===== src/rtl/ram_arbiter.sv =====
// Two-port arbiter that serialises 32-bit word accesses onto a byte-wide RAM.
// Each granted access takes four byte beats, then a one-cycle completion pulse.
module ram_arbiter #(
    parameter int AW    = 32,
    parameter bit RR_EN = 1'b1
) (
    input  logic          clk,
    input  logic          rst,
    input  logic [1:0]    req_i,
    input  logic [1:0]    we_i,
    input  logic [AW-1:0] addr0_i,
    input  logic [AW-1:0] addr1_i,
    input  logic [31:0]   wdata0_i,
    input  logic [31:0]   wdata1_i,
    input  logic [3:0]    wstrb0_i,
    input  logic [3:0]    wstrb1_i,
    output logic [1:0]    gnt_o,
    output logic [1:0]    rvalid_o,
    output logic [31:0]   rdata_o,
    output logic          ram_en_o,
    output logic          ram_we_o,
    output logic [AW-1:0] ram_addr_o,
    output logic [7:0]    ram_wdata_o,
    input  logic [7:0]    ram_rdata_i
);

    typedef enum logic [1:0] {
        IDLE = 2'd0,
        BEAT = 2'd1,
        RESP = 2'd2
    } state_t;

    state_t        state_r;
    state_t        state_nxt_s;
    logic [1:0]    beat_r;
    logic          last_r;
    logic          port_r;
    logic          we_r;
    logic [AW-3:0] addr_r;
    logic [31:0]   wdata_r;
    logic [3:0]    strb_r;
    logic [31:0]   word_r;
    logic [1:0]    gnt_s;
    logic          unused_s;

    assign unused_s = ^{addr0_i[1:0], addr1_i[1:0]};

    // Arbitration: grants only in IDLE and never while reset is applied.
    always_comb begin
        gnt_s = 2'b00;
        if (state_r == IDLE && !rst) begin
            case (req_i)
                2'b01:   gnt_s = 2'b01;
                2'b10:   gnt_s = 2'b10;
                2'b11: begin
                    if (RR_EN && !last_r) begin
                        gnt_s = 2'b10;
                    end else begin
                        gnt_s = 2'b01;
                    end
                end
                default: gnt_s = 2'b00;
            endcase
        end else begin
            gnt_s = 2'b00;
        end
    end

    // Next-state logic.
    always_comb begin
        state_nxt_s = state_r;
        case (state_r)
            IDLE: begin
                if (gnt_s != 2'b00) begin
                    state_nxt_s = BEAT;
                end else begin
                    state_nxt_s = IDLE;
                end
            end
            BEAT: begin
                if (beat_r == 2'd3) begin
                    state_nxt_s = RESP;
                end else begin
                    state_nxt_s = BEAT;
                end
            end
            RESP:    state_nxt_s = IDLE;
            default: state_nxt_s = IDLE;
        endcase
    end

    // State, request latch, beat counter and read-word assembly.
    always_ff @(posedge clk or posedge rst) begin
        if (rst) begin
            state_r <= IDLE;
            beat_r  <= 2'd0;
            last_r  <= 1'b1;
            port_r  <= 1'b0;
            we_r    <= 1'b0;
            addr_r  <= {(AW-2){1'b0}};
            wdata_r <= 32'h0000_0000;
            strb_r  <= 4'h0;
            word_r  <= 32'h0000_0000;
        end else begin
            state_r <= state_nxt_s;
            case (state_r)
                IDLE: begin
                    if (gnt_s != 2'b00) begin
                        port_r  <= gnt_s[1];
                        last_r  <= gnt_s[1];
                        we_r    <= gnt_s[1] ? we_i[1] : we_i[0];
                        addr_r  <= gnt_s[1] ? addr1_i[AW-1:2] : addr0_i[AW-1:2];
                        wdata_r <= gnt_s[1] ? wdata1_i : wdata0_i;
                        strb_r  <= gnt_s[1] ? wstrb1_i : wstrb0_i;
                        word_r  <= 32'h0000_0000;
                        beat_r  <= 2'd0;
                    end else begin
                        beat_r  <= 2'd0;
                    end
                end
                BEAT: begin
                    if (!we_r) begin
                        word_r[{beat_r, 3'b000} +: 8] <= ram_rdata_i;
                    end else begin
                        word_r <= word_r;
                    end
                    beat_r <= beat_r + 2'd1;
                end
                default: beat_r <= 2'd0;
            endcase
        end
    end

    // RAM port and completion outputs, decoded from the current state.
    always_comb begin
        ram_en_o    = 1'b0;
        ram_we_o    = 1'b0;
        ram_addr_o  = {AW{1'b0}};
        ram_wdata_o = 8'h00;
        rvalid_o    = 2'b00;
        rdata_o     = 32'h0000_0000;
        if (state_r == BEAT) begin
            ram_addr_o = {addr_r, beat_r};
            if (!we_r) begin
                ram_en_o = 1'b1;
            end else if (strb_r[beat_r]) begin
                ram_en_o    = 1'b1;
                ram_we_o    = 1'b1;
                ram_wdata_o = wdata_r[{beat_r, 3'b000} +: 8];
            end else begin
                ram_en_o = 1'b0;
            end
        end else if (state_r == RESP) begin
            rvalid_o = port_r ? 2'b10 : 2'b01;
            rdata_o  = we_r ? 32'h0000_0000 : word_r;
        end else begin
            rvalid_o = 2'b00;
        end
    end

    assign gnt_o = gnt_s;

endmodule


===== config.mk =====
export PLATFORM = ihp-sg13g2
export DESIGN_NAME = ram_arbiter
export DESIGN_NICKNAME = d
export VERILOG_FILES = /design/src/rtl/ram_arbiter.sv
export SDC_FILE = /design/constraint.sdc
export NUM_CORES = 1
export LEC_CHECK = 0
export BUFFER_PORTS_ARGS = -buffer_cell sg13g2_buf_1
export CORE_MARGIN = 22
export CORE_UTILIZATION = 50
export CTS_CLUSTER_SIZE = 4
export DETAILED_ROUTE_END_ITERATION = 8
export GPL_TIMING_DRIVEN = 0
export PLACE_DENSITY = 0.92
export SYNTH_ARGS = -nofsm -noshare
export SYNTH_HDL_FRONTEND = slang
export SYNTH_SLANG_ARGS = --single-unit

===== constraint.sdc =====
create_clock -name clk -period 2.95 [get_ports clk]
set_clock_uncertainty 0.2 [all_clocks]
set_input_delay 0.1475 -clock clk [delete_from_list [all_inputs] [get_ports clk]]
set_output_delay 0.1475 -clock clk [all_outputs]
set_load 0.01 [all_outputs]

==> impl_results.md, run 1 <==
* Final non-filler cell total at 992
* Failing checks: fanout limit
* Routed wire length at between 30000 and 40000 um
* Die H at 182 um
* Largest net degree at the start of global routing at 17
* Initial Utilization at 0.509
* Worst VDD drop at 0.00572 V
* Clock root buffer: buf_4
* Worst slew margin at 0.850
* Worst path slowest cell: dlygate4sd3_1
* DRT Pass-1 Iters at 5
* Setup WS post-layout at 0.452 ns
* Num rows at 36
* Final hold vios at 0
* Pins over their fanout limit at 1
* CTS Buf Count at 17
* CTS tree: built
* Worst endpoint data arrival time at 2.51 ns
* Worst path cell trace: buf_16, buf_1, nor3_2, and3_1, buf_2, buf_8, buf_1, buf_4, buf_1, a22oi_1, dlygate4sd3_1
* CP max FO at 8
* Crit path launch type: flop
* Clock Sink Count at 105
* Status: finished with violations
* Metal4 GRT Util at 0.0205
* Metal3 Usage GRT at 0.173
* Crit. End Element: flop
* Fraction of layout cells with a size suffix above 1 at 0.0595
* CP most frequent cell: buf_1
* Power per Cell Area at 400 nW/um2
* Synth Register Bits at 105
* Global-route track usage on Metal2 at 0.348
* Clock Path Buffers at 2
* Clock latency on the worst-skew pair at 0.33 ns
* Antenna violations before repair at 0
* CP max stage delay at 0.43 ns
* Tmin final at 2.50 ns
* Syn Area/Cell at 17.4 um2
* Die width at 182 um
* Final nets at 1137
* CP required at 2.96 ns
* Max-cap viol count at 0
* Tot GR Track Use at 0.130
* Die area at 33200 um2
* Final period util at 0.847
* Vias in the first global route at 5905
* Reg2reg start: state_r[0]
* Diodes inserted at 0
* First-pass GRT wire length at 47300 um
* Pre-CTS setup slack at 0.918 ns
* Post-route DRC violation count at 0
* Cells after Synth at 549
* Via count at 6043
* HPWL Detailed at between 20000 and 25000 um
* Buf/Inv on CP at 8
* Core Region at 18800 um2
* HP Start: addr_r[4]
* Syn Nets at 699
* Top delay family on crit path: buffers and inverters
* WL/cell at 32.7 um
* Port Buffers at 223
* Busiest grt layer: Metal2
* Syn. warnings at 1
* Reg2reg path depth at 11
* Min-Delay Path Class: flop to flop
* Placed Cells at 824
* Tap cells at 0
* R2R setup slack at between 0.4 and 0.5 ns
* Placer congestion estimate at 0.613
* Crit path kind: flop to flop
* Slew Limit Fails at 0
* Boundary pin count at ~230
* Reg-to-reg endpoint: wdata_r[9]
* WHS Endpoint: addr_r[4]
* Gr ovfl total at 0
* Worst-margin pin slew at roughly 0.38 ns
* Via-per-instance ratio at 6.09
* WHS Path Cells at 2
* Setup violations, final at 0
* Post_cts resized at 0
* Routed Antenna Nets at 0
* Synth cell types at 26
* Synth Flop Type: dfrbpq_1
* Fmax at 400 MHz
* Area grow syn2layout at 49.9%
* Initial drt markers at 580
* Seq/Total Area, Yosys at 0.538
* Leakage at 420 nW
* Post-Syn Area at 9570 um2
* RSZ-0062 raised after global routing: false
* H-tree depth at 4
* Reg clk slew, reported paths at 0.04 ns
## layout make-up
type	instances	area, um2
Clock inverter	7	38.1
Clock buffer	17	392
Inverter	15	87.1
Fill cell	719	4470
Sequential cell	105	5140
Multi-Input combinational cell	386	3820
Timing Repair Buffer	419	4350
Buffer	43	519
## cells in the mapped netlist (2+ instances only)
| master | n | share of area |
|---|---|---|
| nand2_1 | 128 | 0.097 |
| dfrbpq_1 | 105 | 0.54 |
| and2_1 | 96 | 0.091 |
| a22oi_1 | 67 | 0.076 |
| a21o_1 | 33 | 0.044 |
| buf_2 | 20 | 0.019 |
| a21oi_1 | 15 | 0.014 |
| inv_1 | 14 | 0.0080 |
| buf_1 | 10 | 0.0076 |
| mux4_1 | 9 | 0.036 |
| nor2b_1 | 9 | 0.0085 |
| buf_4 | 7 | 0.011 |
| nand2b_1 | 7 | 0.0066 |
| nor2_1 | 6 | 0.0046 |
| buf_8 | 5 | 0.012 |
| nor3_2 | 4 | 0.0068 |
| nand2_2 | 2 | 0.0023 |
| nand3_1 | 2 | 0.0019 |
| nand3b_1 | 2 | 0.0027 |
| o21ai_1 | 2 | 0.0019 |
## per-layer routing
layer	vias to the layer above	routed length [um]
Metal5	-	3
Metal4	4	3580
Metal3	419	12400
Metal2	2792	16400
Metal1	2828	-
## cell usage in the layout (no fill, tap or decap), types with 4 or more instances in the layout
cell             n
a21o_1          33
a21oi_1         15
a22oi_1         67
and2_1          96
buf_1          285
buf_2           20
buf_4            8
buf_8           21
dfrbpq_1       105
dlygate4sd3_1  144
inv_1           21
mux4_1           9
nand2_1        128
nand2b_1         7
nor2_1           6
nor2b_1          9
nor3_2           4
## cells by family after synthesis
family          count (synthesis)  synth area share
simple gates                  260             0.227
compound gates                117             0.136
flops                         105             0.538
buf+inv                        58            0.0633
mux                             9            0.0358
## power breakdown
group | internal (mW) | switching, mW
sequential | 2.82 | 0.227
clock | 0.416 | 0.351
combinational | 1.01 | 0.914
## worst min-delay path: stages, from the launching register on
cell,delay [ns]
dfrbpq_1,0.18
nand2_1,0.03
nand2_1,0.04
## registers in the layout, indices dropped and copies added, names as in the netlist
signal	cells
addr_r	30
beat_r	2
last_r	1
port_r	1
state_r	2
strb_r	4
wdata_r	32
we_r	1
word_r	32
## worst max path at each step
stage | start | to | slack [ns] | cells past startpoint
floorplan | rst | addr_r[0] | 0.59 | 1
global placement | rst | addr_r[25] | -0.19 | 2
detailed placement | state_r[0] | wdata_r[27] | 0.92 | 12
CTS | state_r[0] | wdata_r[27] | 0.54 | 13
global route | state_r[0] | wdata_r[9] | 0.34 | 11
finish | state_r[0] | wdata_r[9] | 0.45 | 11
## repair_timing
item,CTS,global route
setup buffers,0,0
hold buffers,144,0
hold endpoints to repair,100,0
## through the flow
step / power, mW / TNS, ns / hold slack (ns) / util / cell area, um2
global placement: 4.50 / -18.11 / 0.0683 / 0.595 / 11200
CTS: 5.64 / 0 / 0.0828 / 0.763 / 14300
floorplan: 4.05 / 0 / 0.0547 / - / 9570
detailed placement: 4.61 / 0 / 0.0725 / 0.615 / 11600
global route: 5.99 / 0 / 0.0967 / 0.763 / 14300
finish: 5.74 / 0 / 0.0810 / 0.763 / 14300
Note: power is estimated with default switching activity, not from simulation.
==> run 2: changes to the inputs <==
--- a/config.mk
+++ b/config.mk
@@ -5,13 +5,14 @@
 export SDC_FILE = /design/constraint.sdc
 export NUM_CORES = 1
 export LEC_CHECK = 0
+export ABC_AREA = 1
 export BUFFER_PORTS_ARGS = -buffer_cell sg13g2_buf_1
 export CORE_MARGIN = 22
-export CORE_UTILIZATION = 50
+export CORE_UTILIZATION = 51
 export CTS_CLUSTER_SIZE = 4
 export DETAILED_ROUTE_END_ITERATION = 8
 export GPL_TIMING_DRIVEN = 0
-export PLACE_DENSITY = 0.92
+export PLACE_DENSITY = 0.93
 export SYNTH_ARGS = -nofsm -noshare
 export SYNTH_HDL_FRONTEND = slang
 export SYNTH_SLANG_ARGS = --single-unit
==> constraint.sdc (replaced) <==
create_clock -name clk -period 2.45 [get_ports clk]
set_clock_uncertainty 0.2 [all_clocks]
set_input_delay 0.1225 -clock clk [delete_from_list [all_inputs] [get_ports clk]]
set_output_delay 0.1225 -clock clk [all_outputs]
set_load 0.01 [all_outputs]
==> run 2 against run 1 <==
  * The flow still finishes with violations (fanout limit)
  * Global-route usage is 3.2 points higher
  * Clock-buffer cell count stayed put
  * Synthesized area is 3.6% higher
  * Core utilization is 3.5 points higher
  * Routed wire length is 25% higher
  * Critical path type is now input pin to flop
  * Critical endpoint is now wdata_r[27]
  * Highest routed layer unchanged
==> impl_results.md, run 2 <==
* Syn. warnings at 1 (unchanged)
* Worst path slowest cell: dlygate4sd3_1
* Cells after Synth at 686 (+25%)
* Most common cell after layout, fill and taps aside: buf_1
* Via-per-instance ratio at 6.51 (+6.9%)
* Worst-margin pin slew at 0.302 ns (-0.0744 ns)
* Worst endpoint data arrival time at 2.33 ns (-0.18 ns)
* Clock root buffer: buf_8
* Slew Limit Fails at 0 (unchanged)
* Boundary pin count at 228 (unchanged)
* TNS Setup at 0 ns (unchanged)
* Final period util at 0.961
* Initial Utilization at 0.523 (+0.0145)
* Total power at 8.39 mW (+46%)
* Fin area at 15100 um2 (+5.4%)
* Initial drt markers at 885 (+53%)
* Crit. End Element: flop
* Port Buffers at 223 (unchanged)
* Seq. cell area at 5140 um2 (unchanged)
* Routed wire length at 40400 um (+25%)
* Tot GR Track Use at 0.161 (+0.0316)
* Largest net degree at the start of global routing at 17 (unchanged)
* Tmin final at 2.36 ns
* Metal4 wire length at 7690 um (+110%)
* Tap cells at 0 (unchanged)
* Area grow syn2layout at 52.5%
* Final hold vios at 0 (unchanged)
* Diodes inserted at 0 (unchanged)
* Vias in the first global route at 7123 (+21%)
* WL/cell at 35.5 um (+8.5%)
* Routed Antenna Nets at 0 (unchanged)
* Top-area cell type share of the netlist area at 0.519 (-0.0186)
* Clock latency on the worst-skew pair at 0.29 ns (-0.04 ns)
* Reg2reg path depth at 10 (-1)
* Power per Cell Area at 555 nW/um2 (+39%)
* Top delay family on crit path: buffers and inverters
* HPWL Detailed at 22200 um (+4.5%)
* Setup violations, final at 0 (unchanged)
* Fmax at 425 MHz
* Post_cts resized at 0 (unchanged)
* DRT Pass-1 Iters at 5 (unchanged)
* H-tree depth at 4 (unchanged)
* Worst path cell trace: dlygate4sd3_1, buf_1, nor3_2, nand2_2, inv_2, buf_4, buf_1, buf_4, buf_1, nand2_1, nand3_1, dlygate4sd3_1
* RSZ-0062 raised after global routing: false
* Metal3 wire len at 14800 um (+19%)
* Crit path kind: input pin to flop
* CP max stage delay at 0.40 ns (-0.03 ns)
* CTS tree: built
* Most frequent cells in the layout: buf_1 (301), nand2_1 (263), dlygate4sd3_1 (144)
* CP most frequent cell: buf_1
* Largest regs: wdata_r x32, word_r x32, addr_r x30
* Seq/Total Area, Yosys at 0.519 (-0.0186)
* CTS Buf Count at 17 (unchanged)
* First-pass GRT wire length at 58500 um (+24%)
* Antenna violations before repair at 0 (unchanged)
* Max-cap viol count at 0 (unchanged)
* Num rows at 36 (unchanged)
* # fillers at 647 (-10%)
* CP Depth at 12 (+1)
* Post-Syn Area at 9910 um2 (+3.6%)
* Placer congestion estimate at 0.615 (+0.33%)
* Syn Nets at 836 (+20%)
* Synth Flop Type: dfrbpq_1
* Crit path launch type: input pin
* Placed Cells at 971 (+18%)
* Buf/Inv on CP at 8 (unchanged)
* Most common cell in the netlist: nand2_1
* Die area at 33600 um2 (+1.2%)
* Layout Utilization at 0.798 (+0.0354)
* Placed cell area at 12000 um2 (+3.6%)
* Syn Area/Cell at 14.4 um2 (-17%)
* Core Region at 18900 um2 (+0.69%)
* Final non-filler cell total at 1139 (+15%)
* CP max FO at 8 (unchanged)
* Metal2 WL at 17800 um (+8.4%)
* Worst slew margin at 0.880 (+0.0297)
* Status: finished with violations
* Die width at 183 um (+0.58%)
* Via count at 7420 (+23%)
* Min-Delay Path Class: flop to flop
* Post-route DRC violation count at 0 (unchanged)
* Fraction of layout cells with a size suffix above 1 at 0.0500 (-0.00943)
* Top post-synthesis cells by count: nand2_1 (263), dfrbpq_1 (105), nand3_1 (91), nor2b_1 (62), nor2_1 (36)
* Largest area contributor in the netlist: dfrbpq_1
* Area contributors post-synth: dfrbpq_1 (52%), nand2_1 (19%), nand3_1 (8.3%)
* Leakage at 397 nW (-5.5%)
* Pins over their fanout limit at 1 (unchanged)
* Area occupied by multi-input gates at 4180 um2 (+9.4%)
* Synth Register Bits at 105 (unchanged)
* Final nets at 1284 (+13%)
* Clock Sink Count at 105 (unchanged)
* WHS Path Cells at 2 (unchanged)
* Clock Path Buffers at 2 (unchanged)
* Worst VDD drop at 0.00963 V (+68%)
* Highest routed layer: Metal5
* Synth cell types at 17 (-35%)
* CP required at 2.42 ns (-0.54 ns)
* Reg clk slew, reported paths at 0.03 ns (about the same)
* Failing checks: fanout limit
* Die H at 183 um (+0.58%)
* Gr ovfl total at 0 (unchanged)
## run 2: cell count changes after synthesis, sizes merged, moves of 9 or more
cell   delta
nand2   +143
mux4      -9
nor2     +32
nand3    +89
and2     -96
a21o     -33
a22oi    -51
nor2b    +53
o21ai    +11
inv      +15
## run 2: kinds of logic after synthesis
kind of cell / synth area share
DFF: 0.519
and+or+nand+nor: 0.374
AOI/OAI and AO/OA: 0.0477
buffers and inverters: 0.0593
## run 2: per-layer routing
layer | GRT usage | up-vias
Metal1 | - | 3178
Metal2 | 0.408 | 3414
Metal3 | 0.201 | 792
Metal4 | 0.0692 | 36
Metal5 | 0 | -
## run 2: worst reg2reg max path, stage delays in order (launching register included)
cell,delay (ns)
dfrbpq_1,0.20
nor3_2,0.17
nand2_2,0.13
inv_2,0.13
buf_4,0.13
buf_1,0.21
buf_4,0.17
buf_1,0.19
nand2_1,0.16
nand3_1,0.09
dlygate4sd3_1,0.40
## run 2: per-stage QoR
step	setup slack, ns	hold slack [ns]
2_1_floorplan	0.114	0.0496
3_3_place_gp	-0.594	0.0734
4_1_cts	0.417	0.0667
3_5_place_dp	0.755	0.0763
6_report	0.0948	0.0826
5_1_grt	0.0770	0.0957
## run 2: repair_timing
action                                 4_1_cts  5_1_grt
setup buffers                                0        0
hold buffers                               144        0
endpoints found under the hold margin      100        0
## run 2: path summary, 6_finish.rpt
path,from,to,slack (ns)
setup / recovery,rst,wdata_r[27],0.09
hold / removal,word_r[31],word_r[31],0.08
setup reg to reg,state_r[0],wdata_r[27],0.15
hold reg to reg,word_r[31],word_r[31],0.08
max in group asynchronous,rst,addr_r[10],0.76
min in group asynchronous,rst,word_r[8],0.43
## run 2: report_power, final
| group | switching, mW | internal, mW | total, mW |
|---|---|---|---|
| Sequential | 0.348 | 3.38 | 3.72 |
| Clock | 0.548 | 0.986 | 1.53 |
| Combinational | 1.56 | 1.57 | 3.13 |
| Total | 2.46 | 5.93 | 8.39 |
## run 2: cell type report
| type | instances | area share |
|---|---|---|
| Inverter | 30 | 0.0115 |
| Clock buffer | 17 | 0.0496 |
| Clock inverter | 7 | 0.00252 |
| Sequential cell | 105 | 0.340 |
| Timing Repair Buffer | 429 | 0.292 |
| Multi-Input combinational cell | 514 | 0.276 |
| Buffer | 37 | 0.0274 |
